## src/rtl/fetch_redirect_unit_if.sv

```systemverilog
// Instruction SRAM port of the fetch front end.
// Request channel: req_valid/req_ready handshake carrying a word-aligned
// req_addr. Response channel: rsp_valid/rsp_data, returned in request order
// and never in the same cycle as the accept. The response has no
// back-pressure.
//   master : fetch unit (drives req_valid/req_addr, receives the rest)
//   slave  : instruction SRAM
interface fetch_redirect_unit_if;
  logic        req_valid;
  logic        req_ready;
  logic [31:0] req_addr;
  logic        rsp_valid;
  logic [31:0] rsp_data;

  modport master (
    output req_valid,
    output req_addr,
    input  req_ready,
    input  rsp_valid,
    input  rsp_data
  );

  modport slave (
    input  req_valid,
    input  req_addr,
    output req_ready,
    output rsp_valid,
    output rsp_data
  );
endinterface

```

## src/rtl/fetch_redirect_unit.sv

```systemverilog
// Instruction-fetch front end. It owns the PC, issues in-order requests to
// the instruction SRAM, and buffers returned words in a small FIFO that
// feeds IF/ID. An EX redirect (i_pc_sel) reloads the PC, empties the FIFO,
// and discards every response still in flight. It also raises the IF/ID and
// ID/EX flushes in the same cycle.
//
// Ports
//   i_clk, i_rst_n    : clock; synchronous active-low reset
//   i_pc_sel          : redirect from EX (priority over stall and issue)
//   i_br_target       : redirect target; the low two bits are ignored
//   i_stall           : hold the instruction presented to IF/ID
//   imem              : SRAM request/response channel (master side)
//   o_instr*          : FIFO head (data, PC, valid) presented to IF/ID
//   o_flush_ifid/idex : combinational copies of i_pc_sel
//   o_misalign        : only when MISALIGN_TRAP_EN is defined. Pulses for
//                       one cycle after a redirect to a target that is not
//                       word-aligned.
//
// Capacity rule: accepted-but-unreturned requests plus buffered words never
// exceed MAX_OUTST. The FIFO therefore cannot overflow, and the PC queue
// cannot overflow either.
module fetch_redirect_unit #(
  parameter logic [31:0] RESET_PC  = 32'h0000_0000,
  parameter int          MAX_OUTST = 2
) (
  input  logic                  i_clk,
  input  logic                  i_rst_n,
  input  logic                  i_pc_sel,
  input  logic [31:0]           i_br_target,
  input  logic                  i_stall,
  fetch_redirect_unit_if.master imem,
  output logic [31:0]           o_instr,
  output logic [31:0]           o_instr_pc,
  output logic                  o_instr_valid,
  output logic                  o_flush_ifid,
  output logic                  o_flush_idex
`ifdef MISALIGN_TRAP_EN
  ,
  output logic                  o_misalign
`endif
);

  localparam int              CNT_W = $clog2(MAX_OUTST + 1);
  localparam int              PTR_W = $clog2(MAX_OUTST);
  localparam logic [CNT_W:0]  CAP   = (CNT_W + 1)'(MAX_OUTST);

  typedef enum logic [1:0] {BOOT, RUN, SQUASH} state_t;

  state_t             state, state_nxt;
  logic [31:0]        pc;
  logic [CNT_W-1:0]   outst, fifo_cnt, drop_cnt, drop_nxt;
  logic [PTR_W-1:0]   f_rd, f_wr, q_rd, q_wr;
  logic [31:0]        fifo_data [MAX_OUTST];
  logic [31:0]        fifo_pc   [MAX_OUTST];
  logic [31:0]        pcq       [MAX_OUTST];

  logic [CNT_W:0]     occupancy;
  logic               req_valid, req_fire, push, pop, head_valid;
  logic [31:0]        fetch_addr;

  function automatic logic [PTR_W-1:0] ptr_inc(input logic [PTR_W-1:0] p);
    return (p == PTR_W'(MAX_OUTST - 1)) ? '0 : p + 1'b1;
  endfunction

  // Issue / response / delivery decode
  always_comb begin
    fetch_addr = {pc[31:2], 2'b00};
    occupancy  = {1'b0, outst} + {1'b0, fifo_cnt};
    req_valid  = (state != BOOT) && !i_pc_sel && (occupancy < CAP);
    req_fire   = req_valid && imem.req_ready;
    // A response in a redirect cycle belongs to the wrong path as well.
    push       = imem.rsp_valid && !i_pc_sel && (drop_cnt == '0);
    head_valid = (fifo_cnt != '0);
    pop        = head_valid && !i_stall && !i_pc_sel;
  end

  // Squash bookkeeping and next state
  always_comb begin
    drop_nxt  = drop_cnt;
    state_nxt = state;
    if (i_pc_sel)
      drop_nxt = outst - CNT_W'(imem.rsp_valid);
    else if (imem.rsp_valid && (drop_cnt != '0))
      drop_nxt = drop_cnt - 1'b1;
    case (state)
      BOOT:    state_nxt = (drop_nxt != '0) ? SQUASH : RUN;
      RUN,
      SQUASH:  state_nxt = (drop_nxt != '0) ? SQUASH : RUN;
      default: state_nxt = BOOT;
    endcase
  end

  // Control state
  always_ff @(posedge i_clk) begin
    if (!i_rst_n) begin
      state    <= BOOT;
      pc       <= RESET_PC;
      outst    <= '0;
      drop_cnt <= '0;
      fifo_cnt <= '0;
      f_rd     <= '0;
      f_wr     <= '0;
      q_rd     <= '0;
      q_wr     <= '0;
    end else begin
      state    <= state_nxt;
      drop_cnt <= drop_nxt;
      outst    <= outst + CNT_W'(req_fire) - CNT_W'(imem.rsp_valid);
      if (i_pc_sel)
        pc <= {i_br_target[31:2], 2'b00};
      else if (req_fire)
        pc <= fetch_addr + 32'd4;
      // The PC queue tracks every in-flight request, including the ones
      // that will be discarded, so it stays aligned with the response order.
      if (req_fire)
        q_wr <= ptr_inc(q_wr);
      if (imem.rsp_valid)
        q_rd <= ptr_inc(q_rd);
      if (i_pc_sel) begin
        f_rd     <= '0;
        f_wr     <= '0;
        fifo_cnt <= '0;
      end else begin
        if (push)
          f_wr <= ptr_inc(f_wr);
        if (pop)
          f_rd <= ptr_inc(f_rd);
        fifo_cnt <= fifo_cnt + CNT_W'(push) - CNT_W'(pop);
      end
    end
  end

  // Storage (no reset; validity is tracked by the counters above)
  always_ff @(posedge i_clk) begin
    if (req_fire)
      pcq[q_wr] <= fetch_addr;
    if (push) begin
      fifo_data[f_wr] <= imem.rsp_data;
      fifo_pc[f_wr]   <= pcq[q_rd];
    end
  end

`ifdef MISALIGN_TRAP_EN
  always_ff @(posedge i_clk) begin
    if (!i_rst_n)
      o_misalign <= 1'b0;
    else
      o_misalign <= i_pc_sel && (i_br_target[1:0] != 2'b00);
  end
`else
  logic unused_target_lsbs;
  assign unused_target_lsbs = ^i_br_target[1:0];
`endif

  assign imem.req_valid = req_valid;
  assign imem.req_addr  = fetch_addr;
  assign o_instr_valid  = head_valid && !i_pc_sel;
  assign o_instr        = head_valid ? fifo_data[f_rd] : '0;
  assign o_instr_pc     = head_valid ? fifo_pc[f_rd]   : '0;
  assign o_flush_ifid   = i_pc_sel && i_rst_n;
  assign o_flush_idex   = i_pc_sel && i_rst_n;

endmodule

```

## src/flat_wrapper.sv

```systemverilog
// flat-port wrapper written by rule: the top's interface ports become plain ports
module fetch_redirect_unit_flat 
#(
  parameter logic [31:0] RESET_PC  = 32'h0000_0000,
  parameter int          MAX_OUTST = 2
)
  (i_clk, i_rst_n, i_pc_sel, i_br_target, i_stall, o_instr, o_instr_pc, o_instr_valid, o_flush_ifid, o_flush_idex, imem_req_valid, imem_req_addr, imem_req_ready, imem_rsp_valid, imem_rsp_data);
  fetch_redirect_unit_if imem_i ();
  input  logic i_clk;
  input  logic i_rst_n;
  input  logic i_pc_sel;
  input  logic [31:0] i_br_target;
  input  logic i_stall;
  output logic [31:0] o_instr;
  output logic [31:0] o_instr_pc;
  output logic o_instr_valid;
  output logic o_flush_ifid;
  output logic o_flush_idex;
  output wire logic [$bits(imem_i.req_valid)-1:0] imem_req_valid;
  output wire logic [$bits(imem_i.req_addr)-1:0] imem_req_addr;
  input wire logic [$bits(imem_i.req_ready)-1:0] imem_req_ready;
  input wire logic [$bits(imem_i.rsp_valid)-1:0] imem_rsp_valid;
  input wire logic [$bits(imem_i.rsp_data)-1:0] imem_rsp_data;
  assign imem_req_valid = imem_i.req_valid;
  assign imem_req_addr = imem_i.req_addr;
  assign imem_i.req_ready = imem_req_ready;
  assign imem_i.rsp_valid = imem_rsp_valid;
  assign imem_i.rsp_data = imem_rsp_data;
  fetch_redirect_unit #(.RESET_PC(RESET_PC), .MAX_OUTST(MAX_OUTST)) u_core (.i_clk(i_clk), .i_rst_n(i_rst_n), .i_pc_sel(i_pc_sel), .i_br_target(i_br_target), .i_stall(i_stall), .imem(imem_i), .o_instr(o_instr), .o_instr_pc(o_instr_pc), .o_instr_valid(o_instr_valid), .o_flush_ifid(o_flush_ifid), .o_flush_idex(o_flush_idex));
endmodule
```

## config.mk

```make
export PLATFORM = asap7
export DESIGN_NAME = fetch_redirect_unit_flat
export DESIGN_NICKNAME = d
export VERILOG_FILES = /design/src/rtl/fetch_redirect_unit_if.sv /design/src/rtl/fetch_redirect_unit.sv /design/src/flat_wrapper.sv
export SDC_FILE = /design/constraint.sdc
export NUM_CORES = 1
export LEC_CHECK = 0
export ABC_CLOCK_PERIOD_IN_PS = 410
export BUFFER_PORTS_ARGS = -buffer_cell BUFx2_ASAP7_75t_R
export CORE_MARGIN = 3
export CORE_UTILIZATION = 35
export CORNER = BC
export CTS_BUF_LIST = BUFx8_ASAP7_75t_R
export CTS_CLUSTER_DIAMETER = 5
export DETAILED_ROUTE_END_ITERATION = 10
export SYNTH_ARGS = -nofsm -noshare
export SYNTH_HDL_FRONTEND = slang
export SYNTH_SLANG_ARGS = --single-unit
```

## constraint.sdc

```tcl
# times in ps, capacitances in fF
create_clock -name i_clk -period 410 [get_ports i_clk]
set_input_delay 41 -clock i_clk [delete_from_list [all_inputs] [get_ports i_clk]]
set_output_delay 41 -clock i_clk [all_outputs]
set_load 0.5 [all_outputs]
```

==> results of run 1 <==
worst max-delay path by stage:
stage	cells after the start	endpoint
floorplan	7	u_core.pc[31]$_SDFFE_PN0P_
global placement	6	u_core.pcq[0][23]$_DFFE_PP_
detailed placement	6	u_core.pcq[0][21]$_DFFE_PP_
CTS	4	o_instr[16]
global route	4	o_instr[16]
finish	4	o_instr[30]
per-stage QoR:
| step | instances | total power [W] |
|---|---|---|
| floorplan | 1253 | 0.00221 |
| CTS | 1597 | 0.00319 |
| finish | 1597 | 0.00318 |
| detailed placement | 1487 | 0.00230 |
| global route | 1597 | 0.00328 |
| global placement | 1487 | 0.00229 |
power by group:
group | internal, W | switching, W
sequential | 0.00131 | 0.000200
combinational | 0.000466 | 0.000309
clock | 0.000507 | 0.000387
total | 0.00228 | 0.000896
cells in the final DEF (no fill, tap or decap), types with 6 or more instances in the layout:
| cell type | synthesis | layout |
|---|---|---|
| DFFHQNx1 | 228 | 226 |
| BUFx2 | 87 | 201 |
| NOR2x1 | 147 | 147 |
| INVx1 | 134 | 142 |
| NAND2x1 | 137 | 136 |
| AO21x1 | 134 | 134 |
| OA21x2 | 123 | 123 |
| OA211x2 | 72 | 72 |
| OR3x1 | 47 | 47 |
| BUFx8 | 0 | 43 |
| AND2x2 | 22 | 20 |
| AO32x1 | 15 | 15 |
| OR2x2 | 11 | 11 |
| AND3x1 | 11 | 11 |
| AO22x1 | 11 | 11 |
| BUFx3 | 9 | 11 |
| AND4x1 | 8 | 8 |
| OR4x1 | 8 | 8 |
| INVx2 | 1 | 7 |
| INVx6 | 0 | 6 |
critical path: stages (launching register included):
cell and delay (ps):
DFFHQNx1 55, NAND2x1 73, BUFx3 40, OA211x2 25
BUFx2 14
per-layer routing:
layer	up-vias	track usage, %
M3	541	10.1
M5	0	1.38
M2	5861	13.2
M1	4484	-
M6	0	0
M7	-	0
M4	126	3.71
logic make-up after synthesis:
logic type,Yosys count,synth area share [%]
other,1,0.0280
and+or+nand+nor,407,23.5
buffers and inverters,234,8.63
xor gates and xnor gates,6,0.625
DFF,228,42.6
AOI/OAI and AO/OA,374,24.6
registers in the layout, indices dropped and copies added (netlist names), 2 cells and up, named ones only:
signal	flops
u_core.pc	30
u_core.outst	2
u_core.fifo_data	64
u_core.drop_cnt	2
u_core.state	2
u_core.fifo_cnt	2
u_core.pcq	60
u_core.fifo_pc	60
final cells by class:
type	instances	area (um^2)
well taps	154	4.49
inverters	135	5.92
multi-input cells	787	76.4
repair buffers	217	16.3
fillers	2235	258
clock inverters	29	2.39
clock buffers	43	7.52
flip-flops and latches	228	66.5
tie cells	4	0.175
==> impl_metrics.csv, run 1 <==
group,metric,value,unit
yosys,yosys-top-cells-area,"DFFHQNx1, NOR2x1, OA21x2, NAND2x1, AO21x1",
worst_setup_path,crit_path_start,"u_core.fifo_cnt[1]$_SDFF_PP0_",
yosys,seq_area_frac_synth,42.6,%
die,io_pins,170,
cts,tritoncts,"built",
final_layout,fin_nets,1482,
cts,hold_buffers,38,
timing,whs,3.94,ps
timing,slew_headroom,33.2,%
die,die-area,736,um^2
timing,finalHoldViolCount,0,
place,portBuffers,163,
cts,numCtsBuffers,39,
yosys,yosysMostFrequentCell,"DFFHQNx1",
yosys,synthArstFlopShare,0,%
worst_setup_path,rr_startpoint,"u_core.outst[0]$_SDFF_PN0_",
yosys,ys_top_cells_by_count,"DFFHQNx1, NOR2x1, NAND2x1",
worst_setup_path,r2r_end,"u_core.pcq[0][23]$_DFFE_PP_",
detailed_routing,routed_wl,3.65,mm
timing,min_period_over_period,79.2,%
worst_setup_path,required,369,ps
worst_setup_path,cp_max_fo,28,
place,post_dp_cell_area,167,um^2
cts,path_clk_slew,11,ps
detailed_routing,drtPass1Iterations,4,
place,hpwl,2.59,mm
cts,insertion_delay,64,ps
yosys,synth_top_area_share,42.6,%
yosys,syn_inst,1250,
timing,setup_viol,0,
grt,overflow,0,
power,p_per_area,17700,mW/mm^2
timing,max_freq,3080,MHz
cts,cts_setup_buffers,0,
detailed_routing,viasPerCell,6.90,
timing,worst_slew_pin_slew,214,ps
power,irDropWorstVdd,4.48,mV
grt,grt_util_all_layers,5.77,%
detailed_routing,routed.top_layer,"M5",
timing,fin_skew,5.15,ps
yosys,ys_seq_elements,228,
min_path,hold_depth,3,
timing,finalMaxSlewViolations,0,
min_path,min_to,"u_core.pc[24]$_SDFFE_PN0P_",
run_status,status,"finished clean",
detailed_routing,postRouteAntennaNets,0,
final_layout,final_util,41.1,%
worst_setup_path,critPathCaptureType,"primary output",
cts,clk_path_buf_depth,3,
worst_setup_path,rr_worst_depth,6,
timing,layout_setup_ws,85.2,ps
detailed_routing,post_drt_wl_per_cell,2.28,um
cts,clock_tree.root_cell,"BUFx8",
final_layout,areaGrowthSynthToFinish,15.1,%
power,p_leak,109,nW
detailed_routing,drt-m2-wl,1.48,mm
die,die_w,27.1,um
final_layout,diodes,0,
timing,rsz0062_at_grt,"no",
cts,htree_levels,2,
yosys,yosysTopAreaCell,"DFFHQNx1",
timing,min_period,325,ps
detailed_routing,wl_m4,521,um
timing,finalSetupTns,0,ps
yosys,postSynthAreaPerCell,0.125,um^2
final_layout,drive_above_1_share,36.7,%
grt,grt_pass1_vias,9864,
final_layout,design_area,180,um^2
worst_setup_path,crit_type,"reg2out",
min_path,hold_path.class,"in2reg",
yosys,synthFlopType,"DFFHQNx1",
worst_setup_path,regToRegSetupSlack,112,ps
min_path,min_from,"i_br_target[24]",
place,pre_cts_slack,122,ps
detailed_routing,drtIter0Drc,225,
yosys,yosysUniqueCellTypes,42,
job,cap_violations,0,
cts,cts_sinks,228,
die,start_util,35.7,%
yosys,yosys_warnings,1,
grt,grt_pass1_wl,5.49,mm
cts,cts_resized,0,
worst_setup_path,start_kind,"flip-flop",
yosys,mappedNetlistArea,156,um^2
die,rows,77,
grt,grt_max_degree,63,
die,die_h,27.1,um
detailed_routing,vias,11012,
detailed_routing,wl_m3,1.53,mm
worst_setup_path,worstPathArrival,284,ps
detailed_routing,post-route-drc-count,0,
die,coreArea,438,um^2
place,finalWeightedCongestion,0.541,
(Power assumes the default switching activity.)
==> inputs of run 2 (changes only) <==
--- a/config.mk
+++ b/config.mk
@@ -5,7 +5,7 @@
 export SDC_FILE = /design/constraint.sdc
 export NUM_CORES = 1
 export LEC_CHECK = 0
-export ABC_CLOCK_PERIOD_IN_PS = 410
+export ABC_CLOCK_PERIOD_IN_PS = 270
 export BUFFER_PORTS_ARGS = -buffer_cell BUFx2_ASAP7_75t_R
 export CORE_MARGIN = 3
 export CORE_UTILIZATION = 35
==> constraint.sdc (replaced) <==
# times in ps, capacitances in fF
create_clock -name i_clk -period 270 [get_ports i_clk]
set_input_delay 27 -clock i_clk [delete_from_list [all_inputs] [get_ports i_clk]]
set_output_delay 27 -clock i_clk [all_outputs]
set_load 0.5 [all_outputs]
==> impl_metrics.csv, run 2 (synthesis results as in run 1) <==
group,metric,value,unit
run_status,status,"complete, but fails checks",
run_status,violations,"setup timing",
power,pwr-share-comb,25.7,%
die,start_util,35.7,%
worst_setup_path,critPathMaxStageDelay,53,ps
detailed_routing,postRouteAntennaNets,0,
place,finalWeightedCongestion,0.535,
min_path,min_to,"u_core.fifo_data[1][1]$_DFFE_PP_",
cts,tritoncts,"built",
worst_setup_path,cp_cell_sequence,"BUFx24 -> OA211x2 -> BUFx2",
final_layout,fin_nets,1552,
worst_setup_path,crit_type,"reg2out",
die,die_w,27.1,um
worst_setup_path,worstPathArrival,265,ps
timing,max_freq,3420,MHz
place,post_dp_cell_area,168,um^2
cts,clk_path_buf_depth,3,
timing,setup_viol,20,
min_path,hold_path.class,"in2reg",
final_layout,final_cell_mix,"BUFx2, DFFHQNx1, NOR2x1",
worst_setup_path,rr_worst_depth,6,
place,pre_cts_slack,37.3,ps
power,p_leak,113,nW
die,io_pins,170,
cts,path_clk_slew,11,ps
final_layout,final_common_cell,"BUFx2",
grt,grt_max_degree,125,
power,power.internal,0.00342,W
die,die_h,27.1,um
detailed_routing,drtIter0Drc,189,
final_layout,reg_top3,"u_core.fifo_data: 64 flops, u_core.fifo_pc: 60 flops, u_core.pcq: 60 flops",
min_path,hold_depth,4,
timing,min_period,292,ps
timing,fin_skew,3.30,ps
detailed_routing,drtPass1Iterations,2,
cts,clock_tree.root_cell,"BUFx8",
power,switchingPower,0.00131,W
grt,grt_util_all_layers,5.81,%
cts,cts_setup_buffers,0,
final_layout,design_area,184,um^2
grt,overflow,0,
final_layout,largest_reg_flops,64,
detailed_routing,routed_wl,3.68,mm
worst_setup_path,critPathCaptureType,"primary output",
power,power_frac_clock,26.3,%
worst_setup_path,cp_top_family,"compound AO/OA/AOI/OAI gates",
final_layout,regMostFlops,"u_core.fifo_data",
cts,htree_levels,2,
cts,numCtsBuffers,35,
worst_setup_path,rr_startpoint,"u_core.fifo_cnt[1]$_SDFF_PP0_",
die,rows,77,
job,cap_violations,0,
power,irDropWorstVdd,8.95,mV
worst_setup_path,crit_buf_inv,2,
grt,grt_pass1_vias,10063,
timing,min_period_over_period,108,%
worst_setup_path,crit_slowest_cell,"OA211x2",
power,swShare,27.7,%
worst_setup_path,cp_max_fo,124,
timing,slew_headroom,44.1,%
place,portBuffers,163,
die,die-area,736,um^2
cts,insertion_delay,61,ps
cts,cts_sinks,228,
power,p_per_area,25700,mW/mm^2
place,hpwl,2.60,mm
final_layout,drive_above_1_share,39.8,%
timing,finalHoldViolCount,0,
timing,finalSetupTns,-313,ps
detailed_routing,viasPerCell,6.77,
timing,rsz0062_at_grt,"no",
detailed_routing,post_drt_wl_per_cell,2.22,um
min_path,min_from,"imem_rsp_data[1]",
power,p_seq_share,48.0,%
final_layout,areaGrowthSynthToFinish,18.1,%
detailed_routing,vias,11231,
worst_setup_path,r2r_end,"u_core.pcq[0][25]$_DFFE_PP_",
timing,layout_setup_ws,-22.0,ps
timing,finalMaxSlewViolations,0,
detailed_routing,post-route-drc-count,0,
final_layout,diodes,0,
worst_setup_path,regToRegSetupSlack,35,ps
timing,worst_slew_pin_slew,179,ps
worst_setup_path,required,243,ps
grt,grt_pass1_wl,5.54,mm
die,coreArea,438,um^2
worst_setup_path,start_kind,"flip-flop",
run 2: cell types whose count changed in the layout (fill, tap and decap cells not counted), moves of 2 or more:
cell / before / now
BUFx3: 11 / 16
INVx1: 142 / 136
BUFx2: 201 / 266
BUFx8: 43 / 41
BUFx6f: 5 / 8
INVx6: 6 / 2
INVx3: 4 / 6
run 2: through the flow:
step / hold WS [ps] / total power (W) / instances / util (%)
3_3_place_gp: 43.8 / 0.00348 / 1496 / 38.5
6_report: 4.57 / 0.00473 / 1659 / 42.1
5_1_grt: 0.283 / 0.00489 / 1659 / 42.1
4_1_cts: 0.339 / 0.00476 / 1659 / 42.1
2_1_floorplan: 30.6 / 0.00335 / 1253 / -
3_5_place_dp: 43.8 / 0.00349 / 1496 / 38.5
run 2: how the worst max path moves through the flow:
stage	slack, ps	cells after the start	startpoint	endpoint
global route	3	4	u_core.fifo_cnt[1]$_SDFF_PP0_	o_instr_pc[11]
floorplan	60	7	u_core.pc[3]$_SDFFE_PN0P_	u_core.pc[31]$_SDFFE_PN0P_
detailed placement	37	5	u_core.pc[2]$_SDFFE_PN0P_	u_core.pc[31]$_SDFFE_PN0P_
CTS	11	4	u_core.fifo_cnt[0]$_SDFF_PP0_	o_instr[2]
finish	-22	3	flip-flop	o_instr_pc[27]
global placement	39	5	u_core.pc[2]$_SDFFE_PN0P_	u_core.pc[31]$_SDFFE_PN0P_
run 2: power by group through the flow:
stage / Sequential [W] / Clock (W) / Combinational, W
global route: 0.00230 / 0.00131 / 0.00129
CTS: 0.00228 / 0.00126 / 0.00122
floorplan: 0.00229 / 0 / 0.00106
finish: 0.00227 / 0.00124 / 0.00121
global placement: 0.00231 / 0 / 0.00117
detailed placement: 0.00231 / 0 / 0.00118
run 2: worst register-to-register path: cells and delay by family (launching register included):
kind	cells	stage delay [ps]
AND/OR/NAND/NOR	4	121
flip-flops	1	57
AO/OA/AOI/OAI	1	18
buffers and inverters	1	32
run 2: what timing repair did:
| action | in CTS | in global routing |
|---|---|---|
| gates resized for setup | 0 | 1 |
| endpoints found under the hold margin | 95 | 0 |
| setup endpoints to repair | 0 | 13 |
| hold buffers | 103 | 0 |
run 2: cell type report:
class	count	area, um^2
multi-input cells	787	76.4
tie cells	4	0.175
flip-flops and latches	228	66.5
clock inverters	19	1.36
fillers	2221	253
inverters	135	5.92
repair buffers	291	22.4
well taps	154	4.49
clock buffers	41	7.17
run 2: per-layer routing:
layer  global-route usage (%)  vias up  wire length (um)
M7                          0        -                 0
M6                          0        0                 0
M5                       1.55        0               125
M4                       3.42      121               483
M3                       10.2      513              1530
M2                       13.4     5982              1540
M1                          -     4615                 -
==> inputs of run 3 (changes only) <==
--- a/config.mk
+++ b/config.mk
@@ -7,7 +7,7 @@
 export LEC_CHECK = 0
 export ABC_CLOCK_PERIOD_IN_PS = 270
 export BUFFER_PORTS_ARGS = -buffer_cell BUFx2_ASAP7_75t_R
-export CORE_MARGIN = 3
+export CORE_MARGIN = 1
 export CORE_UTILIZATION = 35
 export CORNER = BC
 export CTS_BUF_LIST = BUFx8_ASAP7_75t_R
==> impl_metrics.csv, run 3 (synthesis results as in run 1) <==
group,metric,value,unit
timing,slew_headroom,73.9,%
die,coreArea,438,um^2
grt,grt_util_all_layers,7.63,%
cts,path_clk_slew,12,ps
place,finalWeightedCongestion,0.522,
cts,tritoncts,"built",
final_layout,regMostFlops,"u_core.fifo_data",
die,die-area,535,um^2
final_layout,areaGrowthSynthToFinish,22.9,%
timing,finalHoldViolCount,0,
detailed_routing,postRouteAntennaNets,0,
worst_setup_path,required,243,ps
timing,min_period,259,ps
detailed_routing,post-route-drc-count,0,
final_layout,final_common_cell,"BUFx2",
final_layout,fillCellCount,2242,
detailed_routing,vias,11503,
die,rows,77,
worst_setup_path,crit_type,"reg2out",
worst_setup_path,critPathCaptureType,"primary output",
power,irDropWorstVdd,7.19,mV
min_path,hold_path.class,"in2reg",
run_status,status,"finished clean",
place,portBuffers,163,
timing,max_freq,3860,MHz
final_layout,diodes,0,
die,die_h,23.1,um
final_layout,final_cell_mix,"BUFx2, DFFHQNx1, NOR2x1",
grt,grt_pass1_vias,10514,
detailed_routing,routed_wl,3.42,mm
job,cap_violations,0,
power,p_leak,118,nW
detailed_routing,post_drt_wl_per_cell,1.96,um
detailed_routing,drtIter0Drc,260,
die,io_pins,170,
detailed_routing,drtPass1Iterations,4,
timing,finalMaxSlewViolations,0,
cts,insertion_delay,63,ps
final_layout,largest_reg_flops,64,
grt,grt_pass1_wl,5.34,mm
place,hpwl,2.24,mm
worst_setup_path,worstPathArrival,232,ps
final_layout,reg_top3,"u_core.fifo_data: 64 flops, u_core.fifo_pc: 60 flops, u_core.pcq: 60 flops",
grt,overflow,0,
cts,htree_levels,2,
timing,min_period_over_period,95.8,%
timing,worst_slew_pin_slew,83.4,ps
die,die_w,23.1,um
min_path,min_from,"i_br_target[4]",
cts,clk_path_buf_depth,3,
worst_setup_path,rr_startpoint,"u_core.outst[0]$_SDFF_PN0_",
detailed_routing,viasPerCell,6.58,
cts,clock_tree.root_cell,"BUFx8",
timing,finalSetupTns,0,ps
grt,grt_max_degree,66,
final_layout,fin_nets,1633,
worst_setup_path,cp_max_fo,65,
die,start_util,35.7,%
worst_setup_path,crit_path_start,"u_core.fifo_cnt[0]$_SDFF_PP0_",
cts,cts_sinks,228,
timing,setup_viol,0,
final_layout,drive_above_1_share,42.9,%
timing,fin_skew,4.37,ps
power,p_per_area,25500,mW/mm^2
timing,whs,4.28,ps
cts,numCtsBuffers,38,
worst_setup_path,start_kind,"flip-flop",
timing,rsz0062_at_grt,"no",
[run 3: cell count changes in the layout (fill, tap and decap cells not counted), moves of 2 or more]
cell	delta
BUFx6f	+6
INVx2	-4
INVx5	+2
BUFx2	+66
INVx4	+4
BUFx3	+6
CKINVDCx6p67	+2
INVx1	+5
[run 3: worst max-delay path, cell delays in order, from the launching register on]
cell	delay, ps
DFFHQNx2	48
NAND2x1	10
BUFx10	21
OA211x2	50
BUFx2	14
[run 3: worst paths after layout]
path	to	slack [ps]	cells past startpoint
setup / recovery	o_instr[29]	11	4
hold / removal	u_core.pc[4]$_SDFFE_PN0P_	4	4
setup reg to reg	u_core.pcq[1][4]$_DFFE_PP_	40	6
hold reg to reg	u_core.fifo_data[0][4]$_DFFE_PP_	46	2
[run 3: repair_timing]
item                                   in CTS  in global routing
gates resized for setup                     0                  4
endpoints found under the hold margin     101                  2
hold buffers                              167                  2
setup endpoints to repair                   0                 62
setup buffers                               0                  6
[run 3: power breakdown]
part / internal, W / switching [W]
Sequential: 0.00198 / 0.000292
Clock: 0.000753 / 0.000595
Combinational: 0.000772 / 0.000500
Total: 0.00351 / 0.00139
[run 3: per-stage QoR]
stage	setup WS (ps)	util [%]	total power, W	cells	area (um^2)
5_1_grt	1.85	43.9	0.00507	1747	192
3_3_place_gp	39.0	38.6	0.00348	1502	169
3_5_place_dp	38.8	38.6	0.00349	1502	169
4_1_cts	4.97	43.7	0.00492	1739	191
6_report	11.2	43.9	0.00490	1747	192
2_1_floorplan	59.5	-	0.00335	1253	156
[run 3: cell type report]
class	count	area, um^2	share of cell area, %
Multi-Input combinational cell	787	76.4	39.8
Sequential cell	228	66.6	34.7
Timing Repair Buffer	369	28.4	14.8
Clock buffer	42	7.35	3.83
Inverter	135	5.92	3.08
Tap cell	154	4.49	2.34
Clock inverter	28	2.80	1.46
Tie cell	4	0.175	0.0911
[run 3: routing by layer]
metal	track usage (%)	routed length (um)	up-vias
M1	-	-	4784
M2	18.0	1450	6102
M3	14.2	1510	499
M4	3.03	336	118
M5	2.24	120	0
M6	0	0	0
M7	0	0	-
